This run uses the ASAP7 PDK with modified .lib files. The gates' delay, capacitance and power values were changed, so the results differ from those of the original ASAP7. The other PDK files (.lef, .gds, wire RC) are unchanged.

`config.mk`:
```
export PLATFORM = asap7
export DESIGN_NAME = adder_chunked
export DESIGN_NICKNAME = d
export VERILOG_FILES = /design/src/rtl/adder_chunked.sv
export SDC_FILE = /design/constraint.sdc
export NUM_CORES = 1
export LEC_CHECK = 0
export BUFFER_PORTS_ARGS = -buffer_cell BUFx2_ASAP7_75t_R
export CORE_UTILIZATION = 57
export CORNER = WC
export CTS_CLUSTER_SIZE = 25
export DETAILED_ROUTE_END_ITERATION = 7
export PLACE_DENSITY = 0.82
export SETUP_SLACK_MARGIN = 40.0
export SLEW_MARGIN = 30
export SYNTH_ARGS = -nofsm -noshare
export SYNTH_HDL_FRONTEND = slang
export SYNTH_SLANG_ARGS = --single-unit
export WC_NLDM_LIB_FILES = /design/modified/asap7sc7p5t_AO_RVT_SS_nldm_211120.lib /design/modified/asap7sc7p5t_INVBUF_RVT_SS_nldm_220122.lib /design/modified/asap7sc7p5t_OA_RVT_SS_nldm_211120.lib /design/modified/asap7sc7p5t_SIMPLE_RVT_SS_nldm_211120.lib /design/modified/asap7sc7p5t_SEQ_RVT_SS_nldm_220123.lib
```
`constraint.sdc`:
```
# times in ps, capacitances in fF
create_clock -name clk -period 836 [get_ports clk]
set_input_delay 41.8 -clock clk [delete_from_list [all_inputs] [get_ports clk]]
set_output_delay 41.8 -clock clk [all_outputs]
set_load 10 [all_outputs]
```
`src/rtl/adder_chunked.sv`:
```
// -----------------------------------------------------------------------------
// adder_chunked
//   Multi-cycle WIDTH-bit adder/subtractor that adds CHUNK bits per clock.
//   A ripple carry is kept in a register between chunks. Subtraction uses the
//   identity a - b - cin == a + ~b + ~cin, so the same adder serves both modes.
//
//   Ports
//     clk        rising-edge clock
//     rst        synchronous, active-high reset
//     in_valid   operand pair and mode bits are valid
//     in_ready   block can accept operands (registered)
//     a, b       WIDTH-bit operands
//     cin        carry-in (add) / borrow-in (subtract)
//     sub        0: a+b+cin, 1: a-b-cin
//     out_valid  result valid and held until out_ready (registered)
//     out_ready  consumer accepts the result
//     sum        result modulo 2^WIDTH
//     cout       carry out of the MSB; in subtract mode 1 means "no borrow"
//     ovf        two's-complement signed overflow
//
//   WIDTH must be a multiple of CHUNK. Latency from accept to out_valid is
//   WIDTH/CHUNK cycles.
// -----------------------------------------------------------------------------
module adder_chunked #(
  parameter int WIDTH = 16,
  parameter int CHUNK = 4
) (
  input  logic             clk,
  input  logic             rst,
  input  logic             in_valid,
  output logic             in_ready,
  input  logic [WIDTH-1:0] a,
  input  logic [WIDTH-1:0] b,
  input  logic             cin,
  input  logic             sub,
  output logic             out_valid,
  input  logic             out_ready,
  output logic [WIDTH-1:0] sum,
  output logic             cout,
  output logic             ovf
);

  localparam int NCHUNK = WIDTH / CHUNK;
  // Keep the chunk index at least one bit wide so NCHUNK == 1 still elaborates.
  localparam int KW = (NCHUNK > 1) ? $clog2(NCHUNK) : 1;
  localparam logic [KW-1:0] K_LAST = KW'(NCHUNK - 1);

  localparam logic [1:0] S_IDLE = 2'd0;
  localparam logic [1:0] S_RUN  = 2'd1;
  localparam logic [1:0] S_DONE = 2'd2;

  logic [1:0]       state;
  logic [WIDTH-1:0] a_q;
  logic [WIDTH-1:0] b_q;      // already inverted when subtracting
  logic             c_q;      // inter-chunk carry
  logic [KW-1:0]    k;

  logic [CHUNK-1:0] a_chunk;
  logic [CHUNK-1:0] b_chunk;
  logic [CHUNK-1:0] s_chunk;
  logic             c_next;

  // One CHUNK-bit slice of the ripple adder, selected by the chunk index.
  // NOTE: every signal driven here is assigned on every path, so the block is
  // purely combinational; a missing assignment would infer a latch.
  always_comb begin
    a_chunk = a_q[k*CHUNK +: CHUNK];
    b_chunk = b_q[k*CHUNK +: CHUNK];
    {c_next, s_chunk} = {1'b0, a_chunk} + {1'b0, b_chunk} + {{CHUNK{1'b0}}, c_q};
  end

  // NOTE: all state updates use non-blocking assignments so every register
  // samples the pre-edge values, independent of statement order.
  always_ff @(posedge clk) begin
    if (rst) begin
      state     <= S_IDLE;
      in_ready  <= 1'b1;
      out_valid <= 1'b0;
      sum       <= '0;
      cout      <= 1'b0;
      ovf       <= 1'b0;
      k         <= '0;
      c_q       <= 1'b0;
    end else begin
      case (state)
        S_IDLE: begin
          if (in_valid) begin
            a_q      <= a;
            b_q      <= sub ? ~b : b;
            c_q      <= sub ? ~cin : cin;
            k        <= '0;
            sum      <= '0;
            in_ready <= 1'b0;
            state    <= S_RUN;
          end
        end

        S_RUN: begin
          sum[k*CHUNK +: CHUNK] <= s_chunk;
          c_q                   <= c_next;
          if (k == K_LAST) begin
            k         <= '0;
            cout      <= c_next;
            // Signed overflow: operands (as fed to the adder) agree in sign
            // but the result sign differs.
            ovf       <= (a_q[WIDTH-1] == b_q[WIDTH-1]) &&
                         (s_chunk[CHUNK-1] != a_q[WIDTH-1]);
            out_valid <= 1'b1;
            state     <= S_DONE;
          end else begin
            k <= k + 1'b1;
          end
        end

        S_DONE: begin
          if (out_ready) begin
            out_valid <= 1'b0;
            in_ready  <= 1'b1;
            state     <= S_IDLE;
          end
        end

        default: begin
          state     <= S_IDLE;
          in_ready  <= 1'b1;
          out_valid <= 1'b0;
        end
      endcase
    end
  end

  // NOTE: a_q and b_q are deliberately left out of reset: they are only read
  // in RUN, which is always entered through a capture that loads them.

endmodule

```
`asap7_excerpts/config.mk`:
```
# From asap7/config.mk (excerpt)
# The design's config.mk overrides what is set with ?=.
export DONT_USE_CELLS          = *x1p*_ASAP7* *xp*_ASAP7*
export DONT_USE_CELLS          += SDF* ICG*
export PLACE_DENSITY ?= 0.60
export MIN_ROUTING_LAYER       ?= M2
export MIN_CLK_ROUTING_LAYER   ?= M4
export MAX_ROUTING_LAYER       ?= M7
```
`asap7_excerpts/tech.lef`:
```
# From asap7/lef/asap7_tech_1x_201209.lef (excerpt)
LAYER M1
  TYPE ROUTING ;
  DIRECTION VERTICAL ;
  PITCH 0.036 ;
  WIDTH 0.018 ;
END M1
LAYER M2
  TYPE ROUTING ;
  DIRECTION HORIZONTAL ;
  WIDTH 0.018 ;
  PITCH 0.045 0.036 ;
END M2
LAYER M3
  TYPE ROUTING ;
  DIRECTION VERTICAL ;
  PITCH 0.036 ;
  WIDTH 0.018 ;
END M3
LAYER M4
  TYPE ROUTING ;
  DIRECTION HORIZONTAL ;
  PITCH 0.048 ;
  WIDTH 0.024 ;
END M4
LAYER M5
  TYPE ROUTING ;
  DIRECTION VERTICAL ;
  PITCH 0.048 ;
  WIDTH 0.024 ;
END M5
LAYER M6
  TYPE ROUTING ;
  DIRECTION HORIZONTAL ;
  PITCH 0.064 ;
  WIDTH 0.032 ;
END M6
LAYER M7
  TYPE ROUTING ;
  DIRECTION VERTICAL ;
  PITCH 0.064 ;
  WIDTH 0.032 ;
  TYPE ROUTING ;
  DIRECTION VERTICAL ;
END M7
# From asap7/lef/asap7sc7p5t_28_R_1x_220121a.lef (excerpt)
SITE asap7sc7p5t
  CLASS CORE ;
  SIZE 0.054 BY 0.270 ;
END asap7sc7p5t
```
`asap7_excerpts/setRC.tcl`:
```
# From asap7/setRC.tcl (excerpt)
# kohm/um and fF/um, for estimates until the routed wires are extracted.
set_layer_rc -layer M2 -resistance 4.62311E-02 -capacitance 1.84542E-01
set_layer_rc -layer M3 -resistance 3.63251E-02 -capacitance 1.53955E-01
set_layer_rc -layer M4 -resistance 2.03083E-02 -capacitance 1.89434E-01
set_layer_rc -layer M5 -resistance 1.93005E-02 -capacitance 1.71593E-01
set_layer_rc -layer M6 -resistance 1.18619E-02 -capacitance 1.76146E-01
set_layer_rc -layer M7 -resistance 1.25311E-02 -capacitance 1.47030E-01
set_wire_rc -signal -resistance 3.23151E-02 -capacitance 1.73323E-01
set_wire_rc -clock -resistance 5.13971E-02 -capacitance 1.44549E-01
```
`asap7_excerpts/modified/cells.lib`:
```
/* modified .lib (not the original values) */
/* Excerpt of the modified library that the flow read. It holds, for a selection of cell families,
   the type with the most instances after synthesis of run 1. It also covers part of the worst setup
   path after synthesis of run 1. Delay tables are given for some arcs of that path, cut to the rows
   and columns near its slews and loads. Where several tables fit an arc's edges, the slowest sets
   its delay; tables that set no delay on this path are left out. The other tables are samples, cut
   to their first index points. Units and nominal conditions, the same in each file, are given once.
   Everything else is left out. */
/* /design/modified/asap7sc7p5t_AO_RVT_SS_nldm_211120.lib (modified) */
library (asap7sc7p5t_AO_RVT_SS_nldm_211120) {
  delay_model : table_lookup;
  capacitive_load_unit (1,ff);
  leakage_power_unit : "1pW";
  time_unit : "1ps";
  voltage_unit : "1V";
  input_threshold_pct_fall : 50;
  input_threshold_pct_rise : 50;
  nom_voltage : 0.63;
  output_threshold_pct_fall : 50;
  output_threshold_pct_rise : 50;
  slew_lower_threshold_pct_fall : 10;
  slew_lower_threshold_pct_rise : 10;
  slew_upper_threshold_pct_fall : 90;
  slew_upper_threshold_pct_rise : 90;
  lu_table_template (delay_template_7x7_x1) {
    variable_1 : input_net_transition;
    variable_2 : total_output_net_capacitance;
  }
  cell (AO21x1_ASAP7_75t_R) {
    area : 0.08748;
    leakage_power () {
      value : 1244.54;
    }
    pin (Y) {
      direction : output;
      function : "(A1 * A2) + (B)";
      max_capacitance : 46.08;
      timing () {
        related_pin : "A1";
        timing_sense : positive_unate;
        timing_type : combinational;
        cell_rise (delay_template_7x7_x1) {
          index_1 ("5, 10");
          index_2 ("0.72, 1.44");
          values ( \
            "34.3426, 41.6504", \
            "36.1, 43.4122" \
          );
        }
      }
    }
    pin (A1) {
      direction : input;
      capacitance : 0.473346;
    }
    pin (A2) {
      direction : input;
      capacitance : 0.485992;
    }
    pin (B) {
      direction : input;
      capacitance : 0.48681;
    }
  }
}
/* /design/modified/asap7sc7p5t_INVBUF_RVT_SS_nldm_220122.lib (modified) */
library (asap7sc7p5t_INVBUF_RVT_SS_nldm_211120) {
  lu_table_template (delay_template_7x7_x1) {
    variable_1 : input_net_transition;
    variable_2 : total_output_net_capacitance;
  }
  cell (BUFx2_ASAP7_75t_R) {
    area : 0.0729;
    leakage_power () {
      value : 2187.64;
    }
    pin (Y) {
      direction : output;
      function : "A";
      max_capacitance : 92.16;
    }
    pin (A) {
      direction : input;
      capacitance : 0.379875;
    }
  }
  cell (BUFx3_ASAP7_75t_R) {
    area : 0.08748;
    pin (Y) {
      direction : output;
      function : "A";
      max_capacitance : 92.16;
      timing () {
        related_pin : "A";
        timing_sense : positive_unate;
        timing_type : combinational;
        cell_fall (delay_template_7x7_x1) {
          index_1 ("10, 20");
          index_2 ("2.88, 5.76, 11.52");
          values ( \
            "27.7312, 32.9767, 42.2696", \
            "31.133, 36.3913, 45.6919" \
          );
        }
      }
    }
    pin (A) {
      direction : input;
      capacitance : 0.44078;
    }
  }
  cell (INVx1_ASAP7_75t_R) {
    area : 0.04374;
    leakage_power () {
      value : 643.514;
    }
    pin (Y) {
      direction : output;
      function : "!A";
      max_capacitance : 46.08;
      timing () {
        related_pin : "A";
        timing_sense : negative_unate;
        timing_type : combinational;
        cell_fall (delay_template_7x7_x1) {
          index_1 ("10, 20, 40, 80, 160, 320");
          index_2 ("0.72, 1.44, 2.88");
          values ( \
            "16.2624, 21.8295, 33.2285", \
            "21.5805, 27.9664, 39.2991", \
            "29.0999, 38.1243, 51.7172", \
            "39.2439, 52.2529, 71.325", \
            "53.1055, 71.0691, 97.3497", \
            "71.0814, 96.3898, 133.315" \
          );
        }
      }
    }
    pin (A) {
      direction : input;
      capacitance : 0.503526;
    }
  }
}
/* /design/modified/asap7sc7p5t_OA_RVT_SS_nldm_211120.lib (modified) */
library (asap7sc7p5t_OA_RVT_SS_nldm_211120) {
  lu_table_template (delay_template_7x7_x1) {
    variable_1 : input_net_transition;
    variable_2 : total_output_net_capacitance;
  }
  power_lut_template (power_template_7x7_x1) {
    variable_1 : input_transition_time;
    variable_2 : total_output_net_capacitance;
  }
  cell (OA21x2_ASAP7_75t_R) {
    area : 0.10206;
    leakage_power () {
      value : 2071.41;
    }
    pin (Y) {
      direction : output;
      function : "(A1 * B) + (A2 * B)";
      max_capacitance : 92.16;
      timing () {
        related_pin : "B";
        timing_sense : positive_unate;
        timing_type : combinational;
        when : "(A1 * !A2)";
        cell_fall (delay_template_7x7_x1) {
          index_1 ("10, 20");
          index_2 ("1.44, 2.88");
          values ( \
            "29.3073, 34.2425", \
            "33.4184, 38.3585" \
          );
        }
      }
      internal_power () {
        related_pin : "B";
        when : "(!A1 * A2)";
        rise_power (power_template_7x7_x1) {
          index_1 ("5, 10, 20");
          index_2 ("1.44, 2.88, 5.76");
          values ( \
            "0.0963578, 0.100591, 0.104534", \
            "0.0950096, 0.0990934, 0.103105", \
            "0.0927325, 0.0964306, 0.100437" \
          );
        }
      }
    }
    pin (A1) {
      direction : input;
      capacitance : 0.482225;
    }
    pin (A2) {
      direction : input;
      capacitance : 0.510349;
    }
    pin (B) {
      direction : input;
      capacitance : 0.499712;
    }
  }
}
/* /design/modified/asap7sc7p5t_SIMPLE_RVT_SS_nldm_211120.lib (modified) */
library (asap7sc7p5t_SIMPLE_RVT_SS_nldm_211120) {
  lu_table_template (delay_template_7x7_x1) {
    variable_1 : input_net_transition;
    variable_2 : total_output_net_capacitance;
  }
  power_lut_template (power_template_7x7_x1) {
    variable_1 : input_transition_time;
    variable_2 : total_output_net_capacitance;
  }
  cell (AND3x1_ASAP7_75t_R) {
    area : 0.08748;
    leakage_power () {
      value : 1628.42;
    }
    pin (Y) {
      direction : output;
      function : "(A * B * C)";
      max_capacitance : 46.08;
      timing () {
        related_pin : "A";
        timing_sense : positive_unate;
        timing_type : combinational;
        cell_rise (delay_template_7x7_x1) {
          index_1 ("5, 10");
          index_2 ("0.72, 1.44, 2.88");
          values ( \
            "34.3048, 40.5453, 51.3717", \
            "35.5997, 41.8034, 52.6608" \
          );
        }
      }
    }
    pin (A) {
      direction : input;
      capacitance : 0.438934;
    }
    pin (B) {
      direction : input;
      capacitance : 0.408906;
    }
    pin (C) {
      direction : input;
      capacitance : 0.408274;
    }
  }
  cell (FAx1_ASAP7_75t_R) {
    area : 0.20412;
    leakage_power () {
      value : 1724.44;
    }
    pin (CON) {
      direction : output;
      function : "(!A * !B) + (!A * !CI) + (!B * !CI)";
      max_capacitance : 46.08;
    }
    pin (SN) {
      direction : output;
      function : "(A * B * !CI) + (A * !B * CI) + (!A * B * CI) + (!A * !B * !CI)";
      max_capacitance : 46.08;
    }
    pin (A) {
      direction : input;
      capacitance : 1.41239;
    }
    pin (B) {
      direction : input;
      capacitance : 1.54541;
    }
    pin (CI) {
      direction : input;
      capacitance : 1.17272;
    }
  }
  cell (MAJx2_ASAP7_75t_R) {
    area : 0.13122;
    pin (Y) {
      direction : output;
      function : "(A * B) + (A * C) + (B * C)";
      max_capacitance : 92.16;
      timing () {
        related_pin : "A";
        timing_sense : positive_unate;
        timing_type : combinational;
        when : "(!B * C)";
        cell_rise (delay_template_7x7_x1) {
          index_1 ("80, 160");
          index_2 ("1.44, 2.88");
          values ( \
            "70.8474, 78.6851", \
            "90.0187, 98.145" \
          );
        }
      }
    }
    pin (A) {
      direction : input;
      capacitance : 0.466939;
    }
    pin (B) {
      direction : input;
      capacitance : 0.878833;
    }
    pin (C) {
      direction : input;
      capacitance : 0.741402;
    }
  }
  cell (NAND2x1_ASAP7_75t_R) {
    area : 0.08748;
    leakage_power () {
      value : 632.338;
    }
    pin (Y) {
      direction : output;
      function : "(!A) + (!B)";
      max_capacitance : 46.08;
      timing () {
        related_pin : "B";
        timing_sense : negative_unate;
        timing_type : combinational;
        cell_rise (delay_template_7x7_x1) {
          index_1 ("10, 20, 40");
          index_2 ("0.72, 1.44");
          values ( \
            "21.6397, 29.3156", \
            "27.1994, 34.5955", \
            "35.8135, 45.5509" \
          );
        }
      }
    }
    pin (A) {
      direction : input;
      capacitance : 0.739919;
    }
    pin (B) {
      direction : input;
      capacitance : 0.739555;
    }
  }
  cell (NOR2x1_ASAP7_75t_R) {
    area : 0.08748;
    leakage_power () {
      value : 838.569;
    }
    pin (Y) {
      direction : output;
      function : "(!A * !B)";
      max_capacitance : 46.08;
      timing () {
        related_pin : "A";
        timing_sense : negative_unate;
        timing_type : combinational;
        cell_rise (delay_template_7x7_x1) {
          index_1 ("5, 10, 20");
          index_2 ("0.72, 1.44");
          values ( \
            "17.8492, 23.8013", \
            "19.9383, 25.9346", \
            "23.5548, 29.5959" \
          );
        }
      }
    }
    pin (A) {
      direction : input;
      capacitance : 0.808576;
    }
    pin (B) {
      direction : input;
      capacitance : 0.821862;
    }
  }
  cell (OR3x1_ASAP7_75t_R) {
    area : 0.08748;
    leakage_power () {
      value : 745.079;
    }
    pin (Y) {
      direction : output;
      function : "(A) + (B) + (C)";
      max_capacitance : 46.08;
      timing () {
        related_pin : "A";
        timing_sense : positive_unate;
        timing_type : combinational;
        cell_rise (delay_template_7x7_x1) {
          index_1 ("5, 10");
          index_2 ("0.72, 1.44");
          values ( \
            "20.4058, 25.5754", \
            "22.2558, 27.4507" \
          );
        }
      }
    }
    pin (A) {
      direction : input;
      capacitance : 0.527212;
    }
    pin (B) {
      direction : input;
      capacitance : 0.490467;
    }
    pin (C) {
      direction : input;
      capacitance : 0.490967;
    }
  }
  cell (XOR2x2_ASAP7_75t_R) {
    area : 0.16038;
    leakage_power () {
      value : 2896.55;
    }
    pin (Y) {
      direction : output;
      function : "(A * !B) + (!A * B)";
      max_capacitance : 92.16;
      timing () {
        related_pin : "A";
        timing_sense : positive_unate;
        timing_type : combinational;
        when : "!B";
        cell_rise (delay_template_7x7_x1) {
          index_1 ("5, 10");
          index_2 ("1.44, 2.88");
          values ( \
            "39.1999, 46.4454", \
            "40.9284, 48.1584" \
          );
        }
      }
      internal_power () {
        related_pin : "B";
        when : "!A";
        rise_power (power_template_7x7_x1) {
          index_1 ("5, 10");
          index_2 ("1.44, 2.88");
          values ( \
            "0.0954876, 0.0984082", \
            "0.0949014, 0.0977043" \
          );
        }
      }
    }
    pin (A) {
      direction : input;
      capacitance : 0.881145;
    }
    pin (B) {
      direction : input;
      capacitance : 0.937202;
    }
  }
}
/* /design/modified/asap7sc7p5t_SEQ_RVT_SS_nldm_220123.lib (modified) */
library (asap7sc7p5t_SEQ_RVT_SS_nldm_220123) {
  lu_table_template (delay_template_7x7) {
    variable_1 : input_net_transition;
    variable_2 : total_output_net_capacitance;
  }
  power_lut_template (passive_power_template_7x1) {
    variable_1 : input_transition_time;
  }
  cell (DFFHQNx1_ASAP7_75t_R) {
    area : 0.2916;
    leakage_power () {
      value : 3809.37;
    }
    pin (QN) {
      direction : output;
      function : "IQN";
      max_capacitance : 46.08;
      timing () {
        related_pin : "CLK";
        timing_sense : non_unate;
        timing_type : rising_edge;
        cell_fall (delay_template_7x7) {
          index_1 ("5, 10");
          index_2 ("1.44, 2.88");
          values ( \
            "82.6591, 96.6525", \
            "84.5943, 98.6017" \
          );
        }
      }
    }
    pin (CLK) {
      direction : input;
      capacitance : 0.473436;
      internal_power () {
        when : "(!D * !QN)";
        fall_power (passive_power_template_7x1) {
          index_1 ("5, 10");
          values ( \
            "0.356529, 0.354867" \
          );
        }
      }
    }
    pin (D) {
      direction : input;
      capacitance : 0.55621;
    }
    ff (IQN,IQNN) {
      clocked_on : "CLK";
      next_state : "!D";
    }
  }
}
```
(results with the modified .lib)
== The excerpt's cells in the synthesized netlist of run 1 ==
Instances and area
  DFFHQNx1: count 57, total area 16.621 um^2
  INVx1: count 42, total area 1.837 um^2
  OA21x2: count 32, total area 3.266 um^2
  NAND2x1: count 30, total area 2.624 um^2
  NOR2x1: count 28, total area 2.449 um^2
  AO21x1: count 23, total area 2.012 um^2
  OR3x1: count 20, total area 1.750 um^2
  XOR2x2: count 18, total area 2.887 um^2
  BUFx2: count 17, total area 1.239 um^2
  AND3x1: count 12, total area 1.050 um^2
  BUFx3: count 5, total area 0.437 um^2
  FAx1: count 2, total area 0.408 um^2
  MAJx2: count 2, total area 0.262 um^2
  types not in the excerpt (20): count 61, total area 7.377 um^2
  all cells: count 349, total area 44.221 um^2

== Worst setup path after synthesis of run 1, arc by arc ==
Ideal clock, no wire load.
Launch
  path kind: register -> register
  clock arrival at the launching flip-flop: 0.0 ps
Arcs
  DFFHQNx1: pins CLK -> QN, edges rise -> fall, input slew 0.0 ps, fanout 1, load 1.63 fF, cell delay 82.6 ps, output arrival 82.6 ps
  BUFx12f: pins A -> Y, edges fall -> fall, input slew 45.0 ps, fanout 8, load 6.17 fF, cell delay 34.8 ps, output arrival 117.4 ps
  BUFx3: pins A -> Y, edges fall -> fall, input slew 13.2 ps, fanout 10, load 4.29 fF, cell delay 31.4 ps, output arrival 148.8 ps
  BUFx2: pins A -> Y, edges fall -> fall, input slew 20.3 ps, fanout 10, load 5.30 fF, cell delay 41.2 ps, output arrival 190.0 ps
  NAND2x1: pins B -> Y, edges fall -> rise, input slew 31.0 ps, fanout 1, load 0.34 fF, cell delay 27.4 ps, output arrival 217.4 ps
  OA211x2: pins B -> Y, edges rise -> rise, input slew 37.1 ps, fanout 1, load 0.50 fF, cell delay 47.4 ps, output arrival 264.8 ps
  INVx1: pins A -> Y, edges rise -> fall, input slew 17.8 ps, fanout 1, load 0.49 fF, cell delay 18.5 ps, output arrival 283.3 ps
  OA21x2: pins B -> Y, edges fall -> fall, input slew 16.7 ps, fanout 1, load 1.55 fF, cell delay 32.4 ps, output arrival 315.7 ps
  FAx1: pins B -> CON, edges fall -> rise, input slew 20.3 ps, fanout 3, load 1.56 fF, cell delay 61.4 ps, output arrival 377.1 ps
  INVx1: pins A -> Y, edges rise -> fall, input slew 105.4 ps, fanout 1, load 1.17 fF, cell delay 52.8 ps, output arrival 429.9 ps
  FAx1: pins CI -> CON, edges fall -> rise, input slew 57.5 ps, fanout 2, load 1.40 fF, cell delay 69.4 ps, output arrival 499.3 ps
  MAJx2: pins A -> Y, edges rise -> rise, input slew 103.4 ps, fanout 1, load 0.74 fF, cell delay 72.6 ps, output arrival 571.9 ps
  MAJx2: pins C -> Y, edges rise -> rise, input slew 24.3 ps, fanout 2, load 1.33 fF, cell delay 50.3 ps, output arrival 622.2 ps
  OA21x2: pins A2 -> Y, edges rise -> rise, input slew 26.3 ps, fanout 1, load 0.48 fF, cell delay 35.8 ps, output arrival 658.0 ps
  OA21x2: pins A1 -> Y, edges rise -> rise, input slew 16.7 ps, fanout 1, load 0.56 fF, cell delay 33.6 ps, output arrival 691.6 ps
At the end point
  data arrival time: 691.6 ps
  required time: 805.3 ps
  slack: 113.8 ps

(results with the modified .lib)
==> parameters.txt, run 1 <==
Parameter                              Value

Pwr
  Worst vdd ir    0.971 mV
  Pwr dens    ~2800 nW/um2
  Leakage Power    601 nW

Layout
  Area grow syn2layout    15.1%
  Layout Utilization    between 60% and 70%
  Layout Nets    roughly 450
  Number of antenna diodes    0
  Fraction of final layout cells with drive strength greater than 1    43.3%

Placement
  Routability-driven placement congestion ratio    0.535
  Detailed Place HPWL    just under 600 um
  Pre-CTS worst setup slack    93.3 ps
  Count of buffers inserted at the top-level ports    57

Clock tree
  Num CTS Buffers    9
  Clock Sinks    between 50 and 60
  Worst-Skew Late Latency    approximately 79 ps
  Number of levels the H-tree was split into    3
  Buffer cell driving the clock tree root    BUFx2_ASAP7_75t_R
  Post-CTS Resized    0
  CTS tree    done
  Bufs on Longest Clock Path    2
  Clock edge transition at the registers on the reported setup and hold paths    44 ps

Synthesis
  Top area cells in the synthesized netlist    DFFHQNx1_ASAP7_75t_R (38%), OA21x2_ASAP7_75t_R (7.4%), XOR2x2_ASAP7_75t_R (6.5%)
  Largest family of logic cells by synthesized area    simple AND/OR/NAND/NOR gates
  Total number of yosys warnings    1
  Unique cell type count in the Yosys netlist    33
  Average size of a mapped cell    roughly 0.13 um2
  Area share of fa/ha/maj cells after synthesis    1.52%
  Area fraction in compound gates after synthesis    around a fifth
  Proportion of netlist area held by the largest area contributor    37.6%
  Share of synthesized registers carrying an async set or reset    0%
  Cell taking the most area after synthesis    DFFHQNx1_ASAP7_75t_R
  Number of flip-flops and latches in the synthesized netlist    57
  Primary flip-flop cell chosen by synthesis mapping    DFFHQNx1_ASAP7_75t_R
  Cell area after technology mapping    44.2 um2
  Number of instances in the synthesized netlist    349
  Fraction of the yosys area taken by sequential cells    between 30% and 40%
  Syn_nets    389
  Fraction of the mapped netlist area in simple logic gates    a little under a quarter
  Synthesized-area fraction occupied by xor and xnor cells    7.29%

Route
  Remaining routing DRC violations    0
  Routed Antenna Nets    0
  TritonRoute pass-1 iters    4
  M3 WL    about 360 um
  Via-per-instance ratio    6.26
  M4 WL    70 um
  Length of routed wiring on M2    about 290 um
  Total via count after detailed routing    ~3000
  Routed len/inst    1.57 um
  Initial DRC Count    78
  Drt total wl    755 um

Floorplan
  Count of boundary I/O pins    between 50 and 60
  Cell row count    32
  Die Span Y    around 11 um
  Horizontal die dimension    10.8 um
  Core outline area    75.6 um2
  Full die area    between 100 and 150 um2
  Initial Util    between 50 and 60%

Critical path
  Master of the slowest instance on the critical path    DFFHQNx2_ASAP7_75t_R
  Cell seen most often among critical-path stages    INVx1_ASAP7_75t_R
  Signal arrival time at the worst endpoint    824 ps
  Ordered cell list for the critical path    BUFx6f -> NAND2x1 -> OA211x2 -> INVx1 -> OA21x2 -> FAx1 -> INVx1 -> FAx1 -> INVx1 -> OA21x2 -> NOR2x1
  Largest fanout on the critical path    20
  Kind of start point of the critical path    flip-flop
  Required @ worst endpoint    908 ps
  Crit-path max cell delay    approximately 150 ps
  Element type at the critical path end    flip-flop
  Worst Setup Path Type    reg -> reg

Global route
  Wire length of the first global-routing pass    1.27 mm
  GR Util M2    18.7%
  GR M4 Demand/Resource    3.35%
  Maximum number of pins on one net before global-route repair    28
  Grt ovf    0
  Most utilized layer in the global route result    M2
  Total track usage    between 8 and 9%
  Via count of the first global-routing pass    2908
  M3 usage    16.9%

Job
  Max-cap check violation count    0

Timing
  Final WS setup    84.0 ps
  Unrepaired setup endpoints after global routing    no
  Number of hold violations in the final report    0
  Relative max-transition margin    41.3%
  Count of endpoints failing setup in the final report    0
  Worst Max-Slew Pin Slew    188 ps
  Setup Skew    between 7 and 8 ps
  Pins Over Slew Limit    0
  Total negative slack    0 ps
  Upper clock frequency limit    1.33 GHz
  Final worst-path cycle share    about 90%
  Period minus WS final    752 ps

Min path
  Tightest Hold Check Type    in -> reg

Run status
  Status    completed
## metrics by stage
stage	instance area, um2	std cells	hold WS [ps]	power, mW
floorplan	44.2	349	65.4	0.108
global placement	48.8	451	90.3	0.115
detailed placement	49.0	454	90.8	0.116
CTS	50.9	480	15.9	0.145
global route	50.9	480	10.7	0.150
finish	50.9	480	17.0	0.145
## cells in the final DEF, fill, tap and decap left out, types with 5 or more instances in the layout
| master | instances |
|---|---|
| OR3x1_ASAP7_75t_R | 20 |
| AOI21x1_ASAP7_75t_R | 6 |
| BUFx2_ASAP7_75t_R | 76 |
| OA211x2_ASAP7_75t_R | 13 |
| AND3x1_ASAP7_75t_R | 12 |
| AO21x1_ASAP7_75t_R | 23 |
| INVx1_ASAP7_75t_R | 42 |
| BUFx6f_ASAP7_75t_R | 6 |
| XOR2x2_ASAP7_75t_R | 18 |
| OR2x2_ASAP7_75t_R | 5 |
| DFFHQNx1_ASAP7_75t_R | 56 |
| OA21x2_ASAP7_75t_R | 32 |
| NOR2x1_ASAP7_75t_R | 28 |
| NAND2x1_ASAP7_75t_R | 30 |
| AND2x2_ASAP7_75t_R | 11 |
## area by class of cell
type | instances | area [um2]
Sequential cell | 57 | 16.6
Clock inverter | 6 | 0.379
Fill cell | 433 | 24.7
Clock buffer | 10 | 0.744
Tap cell | 64 | 1.87
Timing Repair Buffer | 76 | 6.02
Inverter | 44 | 1.98
Multi-Input combinational cell | 223 | 23.3
## what timing repair did
action                                  CTS  global route
endpoints found under the setup margin    0             0
hold buffers                             10             0
setup buffers                             0             0
hold endpoints to repair                 10             0
## cells by family after synthesis
logic type / count (synthesis)
AOI/OAI and AO/OA: 87
buffers and inverters: 69
xor gates and xnor gates: 20
DFF: 57
adders and majority gates: 4
and+or+nand+nor: 112
## cell usage after synthesis, types with 3 or more instances
cell / count
XOR2x2_ASAP7_75t_R: 18
AND2x2_ASAP7_75t_R: 11
OA211x2_ASAP7_75t_R: 13
OR2x2_ASAP7_75t_R: 5
OA21x2_ASAP7_75t_R: 32
NOR2x1_ASAP7_75t_R: 28
INVx1_ASAP7_75t_R: 42
NAND2x1_ASAP7_75t_R: 30
AND3x1_ASAP7_75t_R: 12
AO32x1_ASAP7_75t_R: 4
BUFx3_ASAP7_75t_R: 5
DFFHQNx1_ASAP7_75t_R: 57
OR3x1_ASAP7_75t_R: 20
OAI22x1_ASAP7_75t_R: 3
AOI21x1_ASAP7_75t_R: 6
BUFx2_ASAP7_75t_R: 17
AO21x1_ASAP7_75t_R: 23
## per-layer routing
layer | vias up | share of wire (%)
M1 | 1260 | -
M2 | 1560 | 39
M3 | 149 | 48
M4 | 37 | 9.3
M5 | 0 | 4.1
M6 | 0 | 0
M7 | - | 0
## state kept, by name (all words and copies together), names as in the netlist
name / cells
a_q: 16
b_q: 16
sum: 16
k: 2
state: 2
c_q: 1
cout: 1
in_ready: 1
out_valid: 1
ovf: 1
## path summary, 6_finish.rpt
path | from | depth (start not counted) | slack [ps] | endpoint
hold / removal | a[13] | 3 | 17 | a_q[13]$_DFFE_PP_
setup reg to reg | k[1]$_SDFFE_PP0P_ | 11 | 84 | sum[5]$_SDFFE_PP0P_
hold reg to reg | sum[1]$_SDFFE_PP0P_ | 2 | 109 | sum[1]$_SDFFE_PP0P_
setup / recovery | k[1]$_SDFFE_PP0P_ | 11 | 84 | sum[5]$_SDFFE_PP0P_
## critical path, delay by kind of cell, from the launching register on
kind / cells / cell delay (ps)
compound gates: 3 / 139
fa+ha+maj: 2 / 190
buf+inv: 4 / 209
flops: 1 / 153
simple gates: 2 / 49
## power by group
group          switching [mW]  internal [mW]  total, mW
clock network          0.0225        0.00787     0.0304
registers             0.00506         0.0604     0.0656
logic                  0.0279         0.0203     0.0486
total                  0.0555         0.0886      0.145
(Power assumes the default switching activity.)
==> run 2, diff against run 1 <==
- MAX_ROUTING_LAYER: unset -> M5
- PLACE_DENSITY: 0.82 -> 0.83
(results with the modified .lib)
==> run 2 against run 1 <==
Die area did not move. First-iteration DRC count rose by 46%. Critical path depth decreased by 1. Non-clock buffer count fell by 2. Utilization is 0.29 points lower. Design area fell by 0.43%.
==> parameters.txt, run 2 (same netlist as run 1, synthesis figures left out) <==
Parameter                              Value

Timing
  Total negative slack    0 ps
  Worst Max-Slew Pin Slew    200 ps
  Unrepaired setup endpoints after global routing    no
  Count of endpoints failing setup in the final report    0
  Period minus WS final    743 ps
  Pins Over Slew Limit    0
  Upper clock frequency limit    1.35 GHz
  Setup Skew    9.54 ps
  Relative max-transition margin    between 30% and 40%
  Number of hold violations in the final report    0
  Final worst-path cycle share    a little under 90%
  Worst hold slack across all endpoints    12.6 ps

Layout
  Most common cell after layout, fill and taps aside    BUFx2_ASAP7_75t_R
  Fraction of final layout cells with drive strength greater than 1    43.0%
  Highest-count cells in the layout ignoring fill and taps    BUFx2_ASAP7_75t_R (76), DFFHQNx1_ASAP7_75t_R (56), INVx1_ASAP7_75t_R (42)
  # fillers    424
  Number of antenna diodes    0
  Largest registers ranked by flip-flop count    a_q x16, b_q x16, sum x16
  Area grow syn2layout    14.6%
  Layout Nets    449

Clock tree
  Number of levels the H-tree was split into    3
  Worst-Skew Late Latency    83 ps
  Number of hold buffers added after CTS    10
  CTS tree    done
  Num CTS Buffers    9
  Setup fix buffers added after clock tree synthesis    0
  Bufs on Longest Clock Path    2
  Clock Sinks    57
  Clock edge transition at the registers on the reported setup and hold paths    between 40 and 50 ps
  Post-CTS Resized    0
  Buffer cell driving the clock tree root    BUFx2_ASAP7_75t_R

Floorplan
  Cell row count    32
  Full die area    117 um2
  Count of boundary I/O pins    58
  Horizontal die dimension    10.8 um
  Core outline area    around 76 um2
  Initial Util    58.5%
  Die Span Y    10.8 um

Min path
  Tightest Hold Check Type    in -> reg
  Hold-critical path depth    3
  Worst hold path endpoint    a_q[3]$_DFFE_PP_
  Beginning of the worst hold path    a[3]

Placement
  Detailed Place HPWL    591 um
  Routability-driven placement congestion ratio    0.565
  Count of buffers inserted at the top-level ports    57

Pwr
  Leakage Power    595 nW
  Worst vdd ir    0.804 mV
  Pwr dens    2890 nW/um2

Critical path
  Kind of start point of the critical path    flip-flop
  Required @ worst endpoint    892 ps
  Reg-to-reg slack, setup    between 90 and 100 ps
  Worst Setup Path Type    reg -> reg
  Signal arrival time at the worst endpoint    approximately 800 ps
  Element type at the critical path end    flip-flop
  Worst reg2reg endpoint    sum[9]$_SDFFE_PP0P_
  First element of the critical path    k[1]$_SDFFE_PP0P_
  Critical register-to-register path startpoint    k[1]$_SDFFE_PP0P_
  Number of cells on the worst reg-to-reg path    10
  Largest fanout on the critical path    23

Route
  Initial DRC Count    114
  Via-per-instance ratio    6.23
  Routed Antenna Nets    0
  Drt total wl    777 um
  TritonRoute pass-1 iters    3
  Remaining routing DRC violations    0
  Routed len/inst    1.63 um
  Total via count after detailed routing    ~3000

Global route
  Wire length of the first global-routing pass    1.29 mm
  Total track usage    11.5%
  Grt ovf    0
  Maximum number of pins on one net before global-route repair    28
  Via count of the first global-routing pass    approximately 2900

Job
  Max-cap check violation count    0

Run status
  Status    completed
[run 2: through the flow]
| stage | std cells | setup slack [ps] | total power [mW] | cell area, um2 | utilization [%] |
|---|---|---|---|---|---|
| final | 478 | 92.8 | 0.146 | 50.7 | 67.1 |
| after global routing | 478 | 63.1 | 0.152 | 50.7 | 67.1 |
| after CTS | 478 | 97.7 | 0.147 | 50.7 | 67.1 |
| after detailed placement | 452 | 104 | 0.116 | 48.8 | 64.5 |
| after global placement | 449 | 113 | 0.115 | 48.5 | 64.2 |
| after floorplan | 349 | 114 | 0.108 | 44.2 | - |
[run 2: cell type report]
class / instances / area, um2 / area share (%)
clock buffers: 9 / 0.656 / 1.29
clock inverters: 7 / 0.539 / 1.06
inverters: 44 / 1.98 / 3.91
multi-input cells: 223 / 23.3 / 45.9
flip-flops and latches: 57 / 16.6 / 32.8
well taps: 64 / 1.87 / 3.68
repair buffers: 74 / 5.73 / 11.3
[run 2: worst max path at each step]
stage,to,slack (ps)
after global placement,c_q$_SDFFE_PP0P_,113
after CTS,c_q$_SDFFE_PP0P_,98
after floorplan,c_q$_SDFFE_PP0P_,114
after detailed placement,c_q$_SDFFE_PP0P_,104
after global routing,sum[5]$_SDFFE_PP0P_,63
final,sum[9]$_SDFFE_PP0P_,93
[run 2: routing by layer]
layer / global-route usage [%] / wire [um] / up-vias
M5: 3.89 / 39 / 0
M7: - / 0 / -
M6: - / 0 / 0
M1: - / - / 1254
M3: 17.4 / 366 / 153
M4: 3.14 / 72 / 38
M2: 19.0 / 299 / 1532
[run 2: critical path, cell delays in order, from the launching register on]
cell and delay [ps]:
DFFHQNx2_ASAP7_75t_R 168, BUFx6f_ASAP7_75t_R 56, OA211x2_ASAP7_75t_R 55, INVx1_ASAP7_75t_R 24, OA21x2_ASAP7_75t_R 41, FAx1_ASAP7_75t_R 50
INVx1_ASAP7_75t_R 52, FAx1_ASAP7_75t_R 120, INVx1_ASAP7_75t_R 74, OA21x2_ASAP7_75t_R 56, NOR2x1_ASAP7_75t_R 20
[run 2: power by group]
| part | total (mW) | switching, mW | internal [mW] | leakage (nW) |
|---|---|---|---|---|
| logic | 0.0486 | 0.0281 | 0.0201 | 378 |
| registers | 0.0655 | 0.00499 | 0.0603 | 200 |
| clock network | 0.0322 | 0.0244 | 0.00782 | 17.2 |
==> run 3, diff against run 2 <==
- CORE_UTILIZATION: 57 -> 58
- CTS_BUF_LIST: unset -> BUFx4_ASAP7_75t_R
- MAX_ROUTING_LAYER: M5 -> unset
- PLACE_DENSITY: 0.83 -> 0.84
(results with the modified .lib)
==> run 3 against run 2 <==
Clock skew down 5.2 ps. Combinational power barely moved. Global-route usage is 3.0 points lower. Worst setup slack improved by 1.5 ps. Utilization is 0.22 points lower. Routed wire length fell by 3.6%. Register-to-register slack improved by 2 ps. Sequential share of layout area grew 0.31 points. Non-clock buffer count decreased by 8. Critical path depth decreased by 1. Critical path type unchanged.
==> parameters.txt, run 3 (same netlist as run 1, synthesis figures left out) <==
Parameter                              Value

Run status
  Status    completed

Clock tree
  Post-CTS Resized    0
  Buffer cell driving the clock tree root    BUFx4_ASAP7_75t_R
  Setup fix buffers added after clock tree synthesis    0
  Number of hold buffers added after CTS    0
  Bufs on Longest Clock Path    2
  Clock Sinks    57
  Num CTS Buffers    9
  Number of levels the H-tree was split into    3
  Worst-Skew Late Latency    78 ps
  CTS tree    done
  Clock edge transition at the registers on the reported setup and hold paths    28 ps

Timing
  Upper clock frequency limit    ~1.3 GHz
  Worst Max-Slew Pin Slew    194 ps
  Period minus WS final    742 ps
  Count of endpoints failing setup in the final report    0
  Final worst-path cycle share    88.7%
  Setup Skew    between 4 and 5 ps
  Total negative slack    0 ps
  Pins Over Slew Limit    0
  Relative max-transition margin    39.5%
  Unrepaired setup endpoints after global routing    no
  Final WS setup    94.4 ps
  Number of hold violations in the final report    0

Global route
  Total track usage    8.52%
  Via count of the first global-routing pass    2790
  Wire length of the first global-routing pass    between 1 and 1.5 mm
  Maximum number of pins on one net before global-route repair    28
  Grt ovf    0

Pwr
  Share of power burned in registers    44.4%
  Net switching share of the total power    37.4%
  Worst vdd ir    0.747 mV
  Relative contribution of the clock network to total power    between 20% and 30%
  Design internal power    0.0921 mW
  Combinational group share of total power    32.6%
  Pwr dens    ~3000 nW/um2
  Switching component of the power    0.0555 mW
  Leakage Power    a little under 600 nW

Critical path
  Kind of start point of the critical path    flip-flop
  Required @ worst endpoint    902 ps
  Critical register-to-register path startpoint    k[1]$_SDFFE_PP0P_
  Worst Setup Path Type    reg -> reg
  Signal arrival time at the worst endpoint    808 ps
  Largest fanout on the critical path    23
  Element type at the critical path end    flip-flop
  Master of the slowest instance on the critical path    DFFHQNx2_ASAP7_75t_R
  First element of the critical path    k[1]$_SDFFE_PP0P_
  Ordered cell list for the critical path    INVx3 -> AO21x1 -> OA21x2 -> FAx1 -> INVx1 -> FAx1 -> INVx1 -> OA21x2 -> NOR2x1
  Crit-path max cell delay    approximately 160 ps

Floorplan
  Horizontal die dimension    10.7 um
  Initial Util    58.9%
  Full die area    115 um2
  Die Span Y    10.7 um
  Core outline area    75.1 um2
  Count of boundary I/O pins    58
  Cell row count    32

Min path
  Beginning of the worst hold path    a[1]
  Tightest Hold Check Type    in -> reg

Route
  Routed len/inst    1.60 um
  Total via count after detailed routing    ~3000
  M4 WL    between 70 and 80 um
  Via-per-instance ratio    6.37
  Length of routed wiring on M2    291 um
  Drt total wl    about 750 um
  TritonRoute pass-1 iters    4
  M3 WL    344 um
  Remaining routing DRC violations    0
  Initial DRC Count    between 50 and 60
  Routed Antenna Nets    0

Layout
  # fillers    421
  Layout Nets    roughly 440
  Layout Utilization    66.8%
  Most common cell after layout, fill and taps aside    BUFx2_ASAP7_75t_R
  Fraction of final layout cells with drive strength greater than 1    41.7%
  Largest registers ranked by flip-flop count    a_q x16, b_q x16, sum x16
  Number of antenna diodes    0
  Highest-count cells in the layout ignoring fill and taps    BUFx2_ASAP7_75t_R (60), DFFHQNx1_ASAP7_75t_R (56), INVx1_ASAP7_75t_R (42)
  Area grow syn2layout    13.5%

Placement
  Detailed Place HPWL    approximately 580 um
  Count of buffers inserted at the top-level ports    57
  Pre-CTS worst setup slack    106 ps
  Routability-driven placement congestion ratio    ~0.55

Job
  Max-cap check violation count    0
==> run 3: cell types whose count changed in the layout (fill, tap and decap cells not counted), sizes merged <==
cell | previous run | this run
BUF | 83 | 75
INV | 51 | 50
==> run 3: layout make-up <==
cell class                 instances  area (um2)  share of cell area (%)
multi-input combinational        223        23.3                    46.4
clock inverter                     6       0.394                   0.784
timing repair buffer              66        5.13                    10.2
clock buffer                       9       0.919                    1.83
sequential                        57        16.6                    33.1
tap                               64        1.87                    3.72
inverter                          44        1.98                    3.95
==> run 3: final timing paths <==
path                                             to  slack, ps  cells after the start
worst min register to register  sum[0]$_SDFFE_PP0P_        109                      2
worst min-delay path               a_q[1]$_DFFE_PP_          5                      2
worst max-delay path            sum[9]$_SDFFE_PP0P_         94                      9
worst max register to register  sum[9]$_SDFFE_PP0P_         94                      9
==> run 3: critical path: cells and delay by family (launching register included) <==
family,cells,cell delay [ps]
adders and majority gates,2,201
buffers and inverters,3,189
AOI/OAI and AO/OA,3,163
DFF,1,155
and+or+nand+nor,1,19
==> run 3: routing by layer <==
| layer | vias up | global-route usage, % | part of all wire (%) |
|---|---|---|---|
| M6 | 0 | 0 | 0 |
| M5 | 0 | 4.03 | 5.2 |
| M2 | 1537 | 18.6 | 39 |
| M1 | 1238 | - | - |
| M4 | 35 | 3.12 | 9.9 |
| M3 | 177 | 16.3 | 46 |
| M7 | - | 0 | 0 |
==> run 3: metrics by stage <==
step / instances / hold slack [ps] / instance area [um2] / total power [mW]
after floorplan: 349 / 65.4 / 44.2 / 0.108
after global placement: 449 / 90.1 / 48.5 / 0.115
after detailed placement: 451 / 91.4 / 48.7 / 0.116
after CTS: 466 / 2.65 / 50.0 / 0.148
after global routing: 469 / 0.328 / 50.2 / 0.154
final: 469 / 4.69 / 50.2 / 0.148
==> run 3: power by group through the flow <==
stage	registers (mW)	clock network (mW)	logic, mW
final	0.0659	0.0340	0.0483
after global routing	0.0665	0.0364	0.0510
after CTS	0.0659	0.0343	0.0482
after detailed placement	0.0676	0	0.0481
after global placement	0.0676	0	0.0471
after floorplan	0.0665	0	0.0418
